$ cat config.mk
export PLATFORM = ihp-sg13g2
export DESIGN_NAME = serial_word_collector_flat
export DESIGN_NICKNAME = d
export VERILOG_FILES = /design/src/rtl/serial_word_collector_if.sv /design/src/rtl/serial_word_collector.sv /design/src/flat_wrapper.sv
export SDC_FILE = /design/constraint.sdc
export NUM_CORES = 1
export LEC_CHECK = 0
export ABC_AREA = 1
export BUFFER_PORTS_ARGS = -buffer_cell sg13g2_buf_4
export CAP_MARGIN = 20
export CELL_PAD_IN_SITES_DETAIL_PLACEMENT = 1
export CELL_PAD_IN_SITES_GLOBAL_PLACEMENT = 1
export CORE_MARGIN = 20
export CORE_UTILIZATION = 45
export DETAILED_ROUTE_END_ITERATION = 10
export GPL_ROUTABILITY_DRIVEN = 1
export PLACE_DENSITY = 0.85
export SKIP_LAST_GASP = 1
export SYNTH_ARGS = -nofsm -noshare
export SYNTH_HDL_FRONTEND = slang
export SYNTH_SLANG_ARGS = --single-unit
$ cat constraint.sdc
create_clock -name clk -period 1.8 [get_ports clk]
set_input_delay 0.09 -clock clk [delete_from_list [all_inputs] [get_ports clk]]
set_output_delay 0.09 -clock clk [all_outputs]
set_load 0.02 [all_outputs]
$ cat src/rtl/serial_word_collector_if.sv
// rtl/serial_word_collector_if.sv - serial bit input / word output handshake bundle
interface serial_word_collector_if #(
    parameter int WIDTH = 8,
    parameter int DEPTH = 4
);
    logic                     bit_in;
    logic                     bit_valid;
    logic                     frame_start;
    logic                     word_ready;
    logic                     clear_ovf;
    logic [WIDTH-1:0]         word_out;
    logic                     word_valid;
    logic [$clog2(DEPTH):0]   level;
    logic [$clog2(WIDTH)-1:0] bit_pos;
    logic                     frame_err;
    logic                     overflow;

    modport master (
        output bit_in, bit_valid, frame_start, word_ready, clear_ovf,
        input  word_out, word_valid, level, bit_pos, frame_err, overflow
    );

    modport slave (
        input  bit_in, bit_valid, frame_start, word_ready, clear_ovf,
        output word_out, word_valid, level, bit_pos, frame_err, overflow
    );
endinterface

$ cat src/rtl/serial_word_collector.sv
// rtl/serial_word_collector.sv - serial-to-word assembler with output FIFO
module serial_word_collector #(
    parameter int WIDTH     = 8,
    parameter int DEPTH     = 4,
    parameter int LSB_FIRST = 1
) (
    input  logic                   clk,
    input  logic                   reset,
    serial_word_collector_if.slave bus
);
    localparam int PW = $clog2(WIDTH);
    localparam int AW = $clog2(DEPTH);
    localparam int LW = AW + 1;

    logic [WIDTH-1:0] r_shift;
    logic [PW-1:0]    r_bit_pos;
    logic [WIDTH-1:0] r_mem [DEPTH];
    logic [AW-1:0]    r_wr_ptr;
    logic [AW-1:0]    r_rd_ptr;
    logic [LW-1:0]    r_level;
    logic [WIDTH-1:0] r_word_out;
    logic             r_word_valid;
    logic             r_frame_err;
    logic             r_overflow;

    logic [PW-1:0]    w_idx;
    logic [WIDTH-1:0] w_new_word;
    logic [WIDTH-1:0] w_first_word;
    logic [AW-1:0]    w_rd_next;
    logic [LW-1:0]    w_level_nxt;
    logic             w_pop;
    logic             w_last_bit;
    logic             w_complete;
    logic             w_push;
    logic             w_drop;

    assign w_idx = (LSB_FIRST != 0) ? r_bit_pos : PW'(WIDTH - 1) - r_bit_pos;

    always_comb begin
        w_new_word = r_shift;
        for (int i = 0; i < WIDTH; i++) begin
            if (i == int'(w_idx)) w_new_word[i] = bus.bit_in;
        end
    end

    // First bit of a realigned word goes to the slot a fresh word would use.
    always_comb begin
        w_first_word = '0;
        if (LSB_FIRST != 0) w_first_word[0] = bus.bit_in;
        else                w_first_word[WIDTH-1] = bus.bit_in;
    end

    assign w_pop       = r_word_valid & bus.word_ready;
    assign w_last_bit  = (r_bit_pos == PW'(WIDTH - 1));
    assign w_complete  = bus.bit_valid & ~bus.frame_start & w_last_bit;
    assign w_push      = w_complete & ((r_level != LW'(DEPTH)) | w_pop);
    assign w_drop      = w_complete & ~w_push;
    assign w_rd_next   = r_rd_ptr + AW'(1);
    assign w_level_nxt = r_level + LW'(w_push) - LW'(w_pop);

    always_ff @(posedge clk) begin
        if (reset) begin
            r_shift      <= '0;
            r_bit_pos    <= '0;
            r_wr_ptr     <= '0;
            r_rd_ptr     <= '0;
            r_level      <= '0;
            r_word_out   <= '0;
            r_word_valid <= 1'b0;
            r_frame_err  <= 1'b0;
            r_overflow   <= 1'b0;
        end else begin
            r_frame_err <= bus.frame_start && (r_bit_pos != '0);

            if (bus.frame_start) begin
                r_shift   <= bus.bit_valid ? w_first_word : '0;
                r_bit_pos <= bus.bit_valid ? PW'(1) : '0;
            end else if (bus.bit_valid) begin
                r_shift   <= w_new_word;
                r_bit_pos <= w_last_bit ? '0 : r_bit_pos + PW'(1);
            end

            if (w_push) r_wr_ptr <= r_wr_ptr + AW'(1);
            if (w_pop)  r_rd_ptr <= w_rd_next;
            r_level      <= w_level_nxt;
            r_word_valid <= (w_level_nxt != '0);

            // Head register tracks the next FIFO head; it holds when the FIFO drains.
            if (w_pop && (r_level > LW'(1))) begin
                r_word_out <= r_mem[w_rd_next];
            end else if (w_push && ((r_level == '0) || (w_pop && (r_level == LW'(1))))) begin
                r_word_out <= w_new_word;
            end

            if (w_drop)             r_overflow <= 1'b1;
            else if (bus.clear_ovf) r_overflow <= 1'b0;
        end
    end

    always_ff @(posedge clk) begin
        if (!reset && w_push) r_mem[r_wr_ptr] <= w_new_word;
    end

    assign bus.word_out   = r_word_out;
    assign bus.word_valid = r_word_valid;
    assign bus.level      = r_level;
    assign bus.bit_pos    = r_bit_pos;
    assign bus.frame_err  = r_frame_err;
    assign bus.overflow   = r_overflow;
endmodule

$ cat src/flat_wrapper.sv
// flat-port wrapper written by rule: the top's interface ports become plain ports
module serial_word_collector_flat 
#(
    parameter int WIDTH     = 8,
    parameter int DEPTH     = 4,
    parameter int LSB_FIRST = 1
)
  (clk, reset, bus_bit_in, bus_bit_valid, bus_frame_start, bus_word_ready, bus_clear_ovf, bus_word_out, bus_word_valid, bus_level, bus_bit_pos, bus_frame_err, bus_overflow);
  serial_word_collector_if #(.WIDTH(WIDTH), .DEPTH(DEPTH)) bus_i ();
  input  logic clk;
  input  logic reset;
  input wire logic [$bits(bus_i.bit_in)-1:0] bus_bit_in;
  input wire logic [$bits(bus_i.bit_valid)-1:0] bus_bit_valid;
  input wire logic [$bits(bus_i.frame_start)-1:0] bus_frame_start;
  input wire logic [$bits(bus_i.word_ready)-1:0] bus_word_ready;
  input wire logic [$bits(bus_i.clear_ovf)-1:0] bus_clear_ovf;
  output wire logic [$bits(bus_i.word_out)-1:0] bus_word_out;
  output wire logic [$bits(bus_i.word_valid)-1:0] bus_word_valid;
  output wire logic [$bits(bus_i.level)-1:0] bus_level;
  output wire logic [$bits(bus_i.bit_pos)-1:0] bus_bit_pos;
  output wire logic [$bits(bus_i.frame_err)-1:0] bus_frame_err;
  output wire logic [$bits(bus_i.overflow)-1:0] bus_overflow;
  assign bus_i.bit_in = bus_bit_in;
  assign bus_i.bit_valid = bus_bit_valid;
  assign bus_i.frame_start = bus_frame_start;
  assign bus_i.word_ready = bus_word_ready;
  assign bus_i.clear_ovf = bus_clear_ovf;
  assign bus_word_out = bus_i.word_out;
  assign bus_word_valid = bus_i.word_valid;
  assign bus_level = bus_i.level;
  assign bus_bit_pos = bus_i.bit_pos;
  assign bus_frame_err = bus_i.frame_err;
  assign bus_overflow = bus_i.overflow;
  serial_word_collector #(.WIDTH(WIDTH), .DEPTH(DEPTH), .LSB_FIRST(LSB_FIRST)) u_core (.clk(clk), .reset(reset), .bus(bus_i));
endmodule
# == Yosys cells after proc, flatten, opt, wreduce, memory -nomap -nowiden ==
# Memory sizes are Yosys's and may differ from the RTL's.
# Cells that the tools add are included.
# Widths: inputs -> output; s select.
# word_totals
regBits,29
mem_bits_rw,32
output_inout_bits,17
memories,1
# op_classes
addsub,5
magnitude_cmp,1
n_eq_ne,10
mux,21
bitwise_logic,8
reduce_logical,14
# memory_table
memory,words,width,read_ports,rd_clocked_by_memory_dff,wr,line,source
u_core.r_mem,4,8,1,0,1,serial_word_collector.sv:17,logic [WIDTH-1:0] r_mem [DEPTH];
# ops
operator,count
$mux 8,4
$mux 1,14
$eq 3x3->1 const A,4
$mux 3,3
$eq 2x3->1 const A,2
$logic_not 3->1,2
$reduce_bool 2->1,3
$reduce_bool 3->1,2
$and 1x1->1,5
$logic_and 1x1->1,5
$add 2x1->2 const B,2
$add 3x1->3,1
$add 3x1->3 const B,1
$eq 1x3->1 const A,1
$eq 3x1->1 const B,1
$eq 3x3->1 const B,1
$gt 3x1->1 const B,1
$ne 3x3->1 const B,1
$sub 3x1->3,1
$not 1->1,2
$logic_not 1->1,1
$logic_or 1x1->1,1
$or 1x1->1,1

# == Longest topological paths before layout ==
# Gate-level depths: netlist (run 1).
# depth
word_depth,7
ltp_mapped,11

# == Worst setup path before layout (run 1) ==
# OpenSTA, ideal clock, no wires.
# synth_timing
path_type,register -> register
start,register u_core.r_bit_pos[1] (netlist: u_core.bus.bit_pos[1])
end,memory u_core.r_mem[0][2]
setup_time_ps,128
arrival_time_ps,1127
required_time_ps,1672
path_slack_ps,546
path_stages_with_launch,11
n_path_buf,2
synth_period_minus_slack_ps,1254
cell_sequence,dfrbpq_1 > nand2_1 > nor2_2 > nand2_2 > inv_4 > nand2_2 > nor2_1 > nand3_1 > buf_4 > buf_4 > o21ai_1
# synth_between
elab_chain_cells,6
elab_cells_between_ends,8
# synth_lines
item,line,source
start: declaration,serial_word_collector.sv:16,logic [PW-1:0] r_bit_pos;
start signal: assignment,serial_word_collector.sv:77,r_bit_pos <= bus.bit_valid ? PW'(1) : '0;
start signal: assignment,serial_word_collector.sv:80,r_bit_pos <= w_last_bit ? '0 : r_bit_pos + PW'(1);
$eq 3x3->1,serial_word_collector.sv:54,assign w_last_bit = (r_bit_pos == PW'(WIDTH - 1));
$and 1x1->1,serial_word_collector.sv:55,assign w_complete = bus.bit_valid & ~bus.frame_start & w_last_bit;
$and 1x1->1,serial_word_collector.sv:56,assign w_push = w_complete & ((r_level != LW'(DEPTH)) | w_pop);
$logic_and 1x1->1,serial_word_collector.sv:101,if (!reset && w_push) r_mem[r_wr_ptr] <= w_new_word;
$mux 1,serial_word_collector.sv:101,
$mux 1 (not written as such),serial_word_collector.sv:101,
end: declaration,serial_word_collector.sv:17,
# Several ways; a longest one is shown, not always the timed one.

# == Worst setup path after layout (run 1) ==
# layout_timing
start,register u_core.r_bit_pos[1] (netlist: u_core.bus.bit_pos[1])
end,memory u_core.r_mem[0][6]
# Same word-level chain as after synthesis.

==> flow_summary.json, run 1 <==
{
  "rrSetupSlack_ns": 0.29,
  "final_cell_mix": "77 x nand2_1, 61 x dfrbpq_1, 61 x tiehi, 46 x nor2_1, 42 x o21ai_1",
  "clkLatencyLatePin_ns": 0.33,
  "design_area_mm2": 0.00682,
  "post-route-drc-count": 0,
  "ctsResizeCount": 0,
  "cts_max_level": 4,
  "path_max_fanout": 7,
  "io_pins": 24,
  "p_leak_nw": 282,
  "slew_violations": 0,
  "die_w_um": 150,
  "die_area_mm2": 0.0226,
  "drt_iter0_markers": 171,
  "slew_headroom_pct": 88.3,
  "hold_violations": 0,
  "dr_total_vias": 2636,
  "placed_cell_area_mm2": 0.00626,
  "finalNetCount": 492,
  "grt_start_max_net_pins": 17,
  "ys_ff_latch": 61,
  "r2r_cells": 10,
  "drv_fanout": 1,
  "dp.cells": 452,
  "dpl.hpwl_um": 8530,
  "hp-start": "bus_bit_in",
  "io_buffer_count": 23,
  "grt_setup_unrepaired": "false",
  "fin_setup_tns_ns": 0,
  "cts-root-buf": "buf_4",
  "drv_cap": 0,
  "hold_class": "input port to register",
  "grt_use_total_pct": 7.13,
  "finalNonFillerCells": 486,
  "cp-start-kind": "register",
  "cts_tree": "done",
  "ys_types": 24,
  "num_rows": 28,
  "grt_pass1_wl_um": 17500,
  "antenna_found_initial": 0,
  "worstPathArrival_ns": 1.70,
  "cts.sinks": 61,
  "antennaDiodeCount": 0,
  "status": "complete, but fails checks",
  "end_kind": "register",
  "vdd_drop_max_v": 0.00585,
  "drive_gt1_share_pct": 11.1,
  "layout_commonest_cell": "nand2_1",
  "tap_cells": 0,
  "r2r-start": "u_core.bus.bit_pos[1]",
  "clk_pin_slew_ns": 0.03,
  "skew_ns": 0.00367,
  "worstHoldEndpoint": "u_core.r_shift[4]",
  "initial_core_util_pct": 47.1,
  "synth_ff_type": "dfrbpq_1",
  "min_path_cells": 5,
  "cp.required_ns": 1.99,
  "grt.overflow.total": 0,
  "violations": "max-fanout violations",
  "drt_wl_total_um": 10800,
  "syn_area_mm2": 0.00548,
  "die_h_um": 150,
  "postSynthCellCount": 362,
  "power_density_mw_per_mm2": 518,
  "coreArea_mm2": 0.0116,
  "routedWlPerCell_um": 22.3,
  "numCtsBuffers": 17,
  "fin_crit_ns": 1.51,
  "seq_area_frac_synth_pct": 54.5,
  "syn_avg_cell_area_um2": 15.1,
  "num-fill-cells": 818,
  "yosysWarnings": 1,
  "place.gp.congestion": 0.484,
  "worst-slew-pin-transition_ns": 0.293,
  "ant_nets": 0,
  "area_delta_synth_final_pct": 24.5,
  "period_share_pct": 84.0,
  "clockBufferDepth": 2,
  "ff_latch_area_mm2": 0.00299,
  "setup_viol": 0,
  "crit_type": "register to register",
  "multi_input_area_mm2": 0.00217,
  "drt_pass1_iterations": 4,
  "r2r_end": "u_core.r_mem[0][6]",
  "grt_pass1_vias": 2773,
  "vias_per_cell": 5.42,
  "fmax_mhz": 661
}
## sequential cells by signal (all words and copies together) (netlist names)
signal / cells
u_core.bus.word_valid: 1
u_core.r_wr_ptr: 2
u_core.bus.overflow: 1
u_core.bus.word_out: 8
u_core.r_mem: 32
u_core.bus.level: 3
u_core.bus.frame_err: 1
u_core.r_rd_ptr: 2
u_core.r_shift: 8
u_core.bus.bit_pos: 3
## worst max path at each step
stage | from | depth (start not counted) | slack [ns] | end
after floorplan | u_core.bus.bit_pos[1] | 10 | 0.55 | u_core.r_mem[0][2]
after global placement | u_core.bus.bit_pos[0] | 9 | 0.33 | u_core.r_mem[1][6]
after detailed placement | u_core.bus.bit_pos[1] | 9 | 0.16 | u_core.r_mem[1][7]
after CTS | u_core.bus.bit_pos[1] | 9 | 0.14 | u_core.r_mem[0][6]
after global routing | u_core.bus.bit_pos[0] | 10 | 0.12 | u_core.r_mem[0][6]
final | u_core.bus.bit_pos[1] | 10 | 0.29 | u_core.r_mem[0][6]
## Yosys cell counts, types with 5 or more instances
library cell | number | area [um^2]
nand2_1 | 77 | 559
dfrbpq_1 | 61 | 2990
nor2_1 | 46 | 334
o21ai_1 | 42 | 381
inv_1 | 30 | 163
a21oi_1 | 27 | 245
nand3_1 | 18 | 163
a22oi_1 | 14 | 152
nor2b_1 | 9 | 81.6
nor3_1 | 8 | 72.6
buf_4 | 6 | 87.1
buf_1 | 5 | 36.3
nand2_2 | 5 | 54.4
## metal layers
| layer | vias to the layer above | track usage [%] | wire length [um] |
|---|---|---|---|
| Metal4 | 4 | 0 | 282 |
| Metal3 | 40 | 10.1 | 4160 |
| Metal2 | 1160 | 19.5 | 6370 |
| Metal1 | 1432 | - | - |
| Metal5 | - | 0 | 25 |
## kinds of logic (layout without fill, tap and decap cells)
logic type | after synthesis | count (layout) | synth area share (%)
AO/OA/AOI/OAI | 84 | 84 | 14.5
XOR/XNOR | 2 | 2 | 0.530
buffers and inverters | 44 | 108 | 5.80
flip-flops | 61 | 61 | 54.5
other | 1 | 61 | 0.132
AND/OR/NAND/NOR | 170 | 170 | 24.5
## area by class of cell
class	count	area share, %
clock buffers	17	5.74
clock inverters	3	0.239
tie cells	61	6.49
flip-flops and latches	61	43.8
multi-input cells	256	31.7
repair buffers	56	9.28
inverters	32	2.71
## worst max-delay path, stage by stage (launching register included)
cell and delay, ns:
dfrbpq_1 0.26, nand2_1 0.16, nor2_2 0.11, nand2_2 0.10, inv_4 0.05, nand2_2 0.08, nor2_1 0.14, nand3_1 0.12
buf_4 0.11, buf_1 0.13, o21ai_1 0.12
## repair_timing
item,4_1_cts,5_1_grt
endpoints found under the hold margin,6,0
hold buffers,4,0
setup endpoints to repair,0,14
setup buffers,0,10
## metrics by stage
| stage | setup WS [ns] | total power, mW | hold WS, ns | utilization (%) |
|---|---|---|---|---|
| 2_1_floorplan | 0.546 | 2.29 | 0.186 | - |
| 3_3_place_gp | 0.327 | 2.47 | 0.251 | 53.8 |
| 3_5_place_dp | 0.163 | 2.49 | 0.254 | 53.8 |
| 4_1_cts | 0.142 | 3.57 | 0.121 | 57.8 |
| 5_1_grt | 0.121 | 3.69 | 0.155 | 58.7 |
| 6_report | 0.288 | 3.53 | 0.151 | 58.7 |
## where the power goes
| group | switching, mW | internal, mW | total, mW |
|---|---|---|---|
| clock | 0.387 | 0.673 | 1.06 |
| combinational | 0.293 | 0.179 | 0.472 |
| sequential | 0.0471 | 1.95 | 2.00 |
| total | 0.728 | 2.81 | 3.53 |
Power figures use the tool's default switching activity.
==> run 2, diff against run 1 <==
- CORE_UTILIZATION: 45 -> 42
- PLACE_DENSITY: 0.85 -> 0.84
- clock period: 1.8 -> 1.28 ns (I/O delays scaled with it)
==> run 2 against run 1 <==
Compared with the run above:
- the run ends with max-fanout violations, negative setup slack unresolved
- flip-flop and latch count unchanged
- sequential share of layout area down 1.6 points
- cell count up 6.0%
- count of clock-buffer cells in the layout unchanged
- setup slack lost 0.32 ns
- die area rose by 5.2%
==> flow_summary.json, run 2 (synthesis results as in run 1) <==
{
  "status": "complete, but fails checks",
  "violations": "max-fanout violations, negative setup slack",
  "area_delta_synth_final_pct": 29.3,
  "clkLatencyLatePin_ns": 0.34,
  "p_leak_nw": 312,
  "grt_pass1_vias": 2853,
  "slowest_stage": "dfrbpq_1",
  "worstHoldEndpoint": "u_core.r_rd_ptr[0]",
  "tap_cells": 0,
  "cpMostUsedCell": "nor2_1",
  "drv_cap": 0,
  "num-fill-cells": 900,
  "initial_core_util_pct": 43.9,
  "finalNonFillerCells": 515,
  "cp.required_ns": 1.49,
  "coreArea_mm2": 0.0125,
  "crit_type": "register to register",
  "power_density_mw_per_mm2": 713,
  "dr_total_vias": 2788,
  "min_path_cells": 4,
  "cts_max_level": 4,
  "vias_per_cell": 5.41,
  "power.switching_mw": 1.06,
  "slew_violations": 0,
  "grt_use_total_pct": 6.77,
  "regMostFlops": "u_core.r_mem",
  "routedWlPerCell_um": 22.7,
  "clockBufferDepth": 2,
  "fmax_mhz": 760,
  "slowest_delay_ns": 0.20,
  "final_cell_mix": "73 x nand2_1, 61 x tiehi, 59 x dfrbpq_1, 46 x buf_1, 45 x nor2_1",
  "combPwrFrac_pct": 14.7,
  "die_h_um": 154,
  "drt_wl_total_um": 11700,
  "total_power_mw": 5.05,
  "ant_nets": 0,
  "hp-start": "bus_word_ready",
  "period_share_pct": 103,
  "drt_iter0_markers": 166,
  "p_int_mw": 3.99,
  "cp-start-kind": "register",
  "antenna_found_initial": 0,
  "worstPathArrival_ns": 1.53,
  "fin_crit_ns": 1.32,
  "p_seq_share_pct": 55.8,
  "path_max_fanout": 6,
  "finalNetCount": 521,
  "slew_headroom_pct": 89.2,
  "drv_fanout": 1,
  "numCtsBuffers": 17,
  "crit_start": "u_core.bus.bit_pos[0]",
  "r2r_end": "u_core.bus.word_out[4]",
  "design_area_mm2": 0.00709,
  "dpl.hpwl_um": 8790,
  "die_area_mm2": 0.0238,
  "post-route-util_pct": 56.8,
  "r2r-start": "u_core.bus.bit_pos[0]",
  "skew_ns": 0.00404,
  "hold_violations": 0,
  "fin_ws_ns": -0.0360,
  "end_kind": "register",
  "grt_pass1_wl_um": 18000,
  "io_pins": 24,
  "layout_commonest_cell": "nand2_1",
  "antennaDiodeCount": 0,
  "p_sw_share_pct": 20.9,
  "grt.overflow.total": 0,
  "crit_chain": "buf_1 > nor2_1 > nand2_1 > o21ai_1 > inv_2 > a22oi_1 > nor2_1 > nor2_1",
  "cts_tree": "done",
  "drt_pass1_iterations": 4,
  "post-route-drc-count": 0,
  "cts.sinks": 61,
  "die_w_um": 154,
  "rrSetupSlack_ns": -0.04,
  "placed_cell_area_mm2": 0.00645,
  "grt_setup_unrepaired": "true",
  "worst-slew-pin-transition_ns": 0.270,
  "r2r_cells": 8,
  "clockPowerShare_pct": 29.6,
  "largest_reg_flops": 32,
  "grt_start_max_net_pins": 17,
  "vdd_drop_max_v": 0.00567,
  "io_buffer_count": 23,
  "num_rows": 29,
  "hold_class": "input port to register",
  "place.gp.congestion": 0.486,
  "clk_pin_slew_ns": 0.03,
  "setup_viol": 1,
  "dp.cells": 477,
  "drive_gt1_share_pct": 14.0,
  "cts-root-buf": "buf_4"
}
## run 2: cell count changes in the layout (fill, tap and decap cells not counted), sizes merged
cell	delta
buf	+29
## run 2: how the worst max path moves through the flow
stage                        endpoint  slack, ns  depth (start not counted)
6_report       u_core.bus.word_out[4]      -0.04                          8
5_1_grt        u_core.bus.word_out[4]      -0.12                          8
4_1_cts            u_core.r_mem[2][5]     0.0002                         10
3_5_place_dp       u_core.r_mem[0][2]      -0.02                         10
3_3_place_gp       u_core.r_mem[0][5]        0.1                          9
2_1_floorplan      u_core.r_mem[0][2]       0.03                         10
## run 2: metrics by stage
step | TNS [ns] | hold slack [ns] | worst slack [ns]
final | -0.0360 | 0.0962 | -0.0360
after global placement | 0 | 0.230 | 0.0960
after floorplan | 0 | 0.160 | 0.0256
after CTS | 0 | 0.0916 | 0.000184
after global routing | -0.655 | 0.0913 | -0.117
after detailed placement | -0.0204 | 0.230 | -0.0204
## run 2: critical path, delay by kind of cell, from the launching register on
family | cells | cell delay [ns]
compound gates | 2 | 0.29
buf+inv | 2 | 0.25
flops | 1 | 0.20
simple gates | 4 | 0.46
## run 2: final cells by class
cell class / count / area [um^2] / share of cell area [%]
inverter: 32 / 191 / 2.69
clock inverter: 3 / 16.3 / 0.230
timing repair buffer: 85 / 869 / 12.3
clock buffer: 17 / 392 / 5.53
tie: 61 / 443 / 6.25
multi-input combinational: 256 / 2180 / 30.8
sequential: 61 / 2990 / 42.2
## run 2: power by group through the flow
stage,logic (mW),clock network (mW),registers [mW]
after floorplan,0.343,0,2.88
after global placement,0.662,0,2.83
after detailed placement,0.694,0,2.84
after CTS,0.709,1.52,2.81
after global routing,0.821,1.61,2.83
final,0.741,1.49,2.82
## run 2: timing repair
item                                    in CTS  in global routing
pin swaps                                    1                  9
hold endpoints to repair                     7                  0
endpoints found under the setup margin       1                 38
setup buffers                                1                 13
hold buffers                                 4                  0
resized for setup                            0                 16
## run 2: routing by layer
layer	track usage [%]	wire, um	part of all wire, %
Metal2	18.6	6950	60
Metal4	0	256	2.2
Metal5	0	0	0
Metal3	9.54	4460	38
==> run 3, diff against run 2 <==
- RECOVER_POWER: not set -> 50
==> run 3 against run 2 <==
Compared with the run above:
- the run still ends with max-fanout violations, negative setup slack unresolved
- flip-flop and latch count unchanged
- power is 1.2% lower
- register-to-register slack lost 0.03 ns
- die area unchanged
- core utilization decreased by 0.76 points
- combinational power down 7.0%
- count of clock-buffer cells in the layout stayed put
- via count up 0.90%
- sequential power hardly changed
- worst hold slack improved by 0.0058 ns
- largest power group unchanged
==> flow_summary.json, run 3 (synthesis results as in run 1) <==
{
  "cp-endpoint": "u_core.bus.word_out[4]",
  "place.gp.congestion": 0.486,
  "dp_slack_ns": -0.0204,
  "antenna_found_initial": 0,
  "slew_violations": 0,
  "clockBufferDepth": 2,
  "drt_pass1_iterations": 4,
  "routedWlPerCell_um": 22.7,
  "final_cell_mix": "73 x nand2_1, 61 x tiehi, 59 x buf_1, 59 x dfrbpq_1, 45 x nor2_1",
  "grt_use_total_pct": 6.77,
  "r2r-start": "u_core.bus.bit_pos[0]",
  "clkLatencyLatePin_ns": 0.34,
  "cp.depth": 8,
  "drive_gt1_share_pct": 11.5,
  "vdd_drop_max_v": 0.00566,
  "vias_per_cell": 5.46,
  "design_area_mm2": 0.00699,
  "cp.required_ns": 1.49,
  "crit_family": "simple AND/OR/NAND/NOR gates",
  "antennaDiodeCount": 0,
  "period_share_pct": 105,
  "worst-slew-pin-transition_ns": 0.267,
  "cts_tree": "done",
  "crit_buf_inv": 2,
  "r2r_end": "u_core.bus.word_out[4]",
  "grt_pass1_vias": 2853,
  "rrSetupSlack_ns": -0.07,
  "drt_wl_total_um": 11700,
  "r2r_cells": 8,
  "hold_class": "input port to register",
  "cts.sinks": 61,
  "post-route-drc-count": 0,
  "clk_pin_slew_ns": 0.03,
  "dpl.hpwl_um": 8790,
  "grt.overflow.total": 0,
  "crit_type": "register to register",
  "die_area_mm2": 0.0238,
  "slew_headroom_pct": 89.3,
  "coreArea_mm2": 0.0125,
  "initial_core_util_pct": 43.9,
  "power_density_mw_per_mm2": 714,
  "end_kind": "register",
  "worstPathArrival_ns": 1.56,
  "layout_commonest_cell": "nand2_1",
  "hold_violations": 0,
  "crit_start": "u_core.bus.bit_pos[0]",
  "path_max_fanout": 6,
  "cpMostUsedCell": "nor2_1",
  "numCtsBuffers": 17,
  "crit_chain": "buf_1 > nor2_1 > nand2_1 > o21ai_1 > inv_2 > a22oi_1 > nor2_1 > nor2_1",
  "setup_viol": 4,
  "violations": "max-fanout violations, negative setup slack",
  "cts-root-buf": "buf_4",
  "grt_start_max_net_pins": 17,
  "num_rows": 29,
  "die_w_um": 154,
  "grt_pass1_wl_um": 18000,
  "drv_fanout": 1,
  "slowest_stage": "o21ai_1",
  "dr_total_vias": 2813,
  "io_pins": 24,
  "io_buffer_count": 23,
  "drv_cap": 0,
  "area_delta_synth_final_pct": 27.6,
  "ant_nets": 0,
  "die_h_um": 154,
  "finalNetCount": 521,
  "grt_setup_unrepaired": "true",
  "regMostFlops": "u_core.r_mem",
  "total_power_mw": 4.99,
  "fin_crit_ns": 1.35,
  "cp-start-kind": "register",
  "skew_ns": 0.00350,
  "fmax_mhz": 741,
  "p_leak_nw": 314,
  "drt_iter0_markers": 152,
  "fin_ws_ns": -0.0703,
  "placed_cell_area_mm2": 0.00645,
  "status": "complete, but fails checks",
  "cts_max_level": 4,
  "tap_cells": 0,
  "largest_reg_flops": 32,
  "slowest_delay_ns": 0.22
}
-- run 3: per-layer routing --
layer	wire length, um	vias up	global-route usage, %
Metal4	236	0	0
Metal5	0	-	0
Metal2	6980	1291	18.6
Metal3	4480	36	9.54
Metal1	-	1486	-
-- run 3: cell type report --
| cell class | instances | area (um^2) |
|---|---|---|
| fill | 910 | 5480 |
| sequential | 61 | 2990 |
| multi-input combinational | 256 | 2180 |
| timing repair buffer | 85 | 775 |
| tie | 61 | 443 |
| clock buffer | 17 | 392 |
| inverter | 32 | 191 |
| clock inverter | 3 | 16.3 |
-- run 3: through the flow --
step | util [%] | std cells | setup TNS, ns | hold WS [ns]
5_1_grt | 56.1 | 515 | -0.655 | 0.0913
2_1_floorplan | - | 422 | 0 | 0.160
3_3_place_gp | 51.7 | 477 | 0 | 0.230
3_5_place_dp | 51.7 | 477 | -0.0204 | 0.230
4_1_cts | 55.6 | 502 | 0 | 0.0916
6_report | 56.1 | 515 | -0.0978 | 0.102
-- run 3: worst min path at each step --
stage	start	endpoint	slack, ns	cells after the start
6_report	bus_word_ready	u_core.r_rd_ptr[0]	0.10	4
5_1_grt	bus_word_ready	u_core.r_rd_ptr[0]	0.09	4
4_1_cts	bus_word_ready	u_core.r_rd_ptr[0]	0.09	4
3_5_place_dp	reset	u_core.bus.overflow	0.23	2
3_3_place_gp	reset	u_core.bus.overflow	0.23	2
2_1_floorplan	bus_frame_start	u_core.bus.frame_err	0.16	1
-- run 3: repair_timing --
item,in CTS,in global routing
pin swaps,1,9
hold buffers,4,0
setup buffers,1,13
hold endpoints to repair,7,0
gates resized for setup,0,16
setup endpoints to repair,1,38
-- run 3: tightest hold or removal path: stages --
cell and delay [ns]:
buf_4 0.06, nand2_2 0.06, buf_1 0.14, a21oi_1 0.08
-- run 3: report_power, final --
part           internal, mW  switching, mW  total, mW
Sequential             2.75         0.0570       2.81
Combinational         0.238          0.451      0.689
Clock                 0.948          0.544       1.49
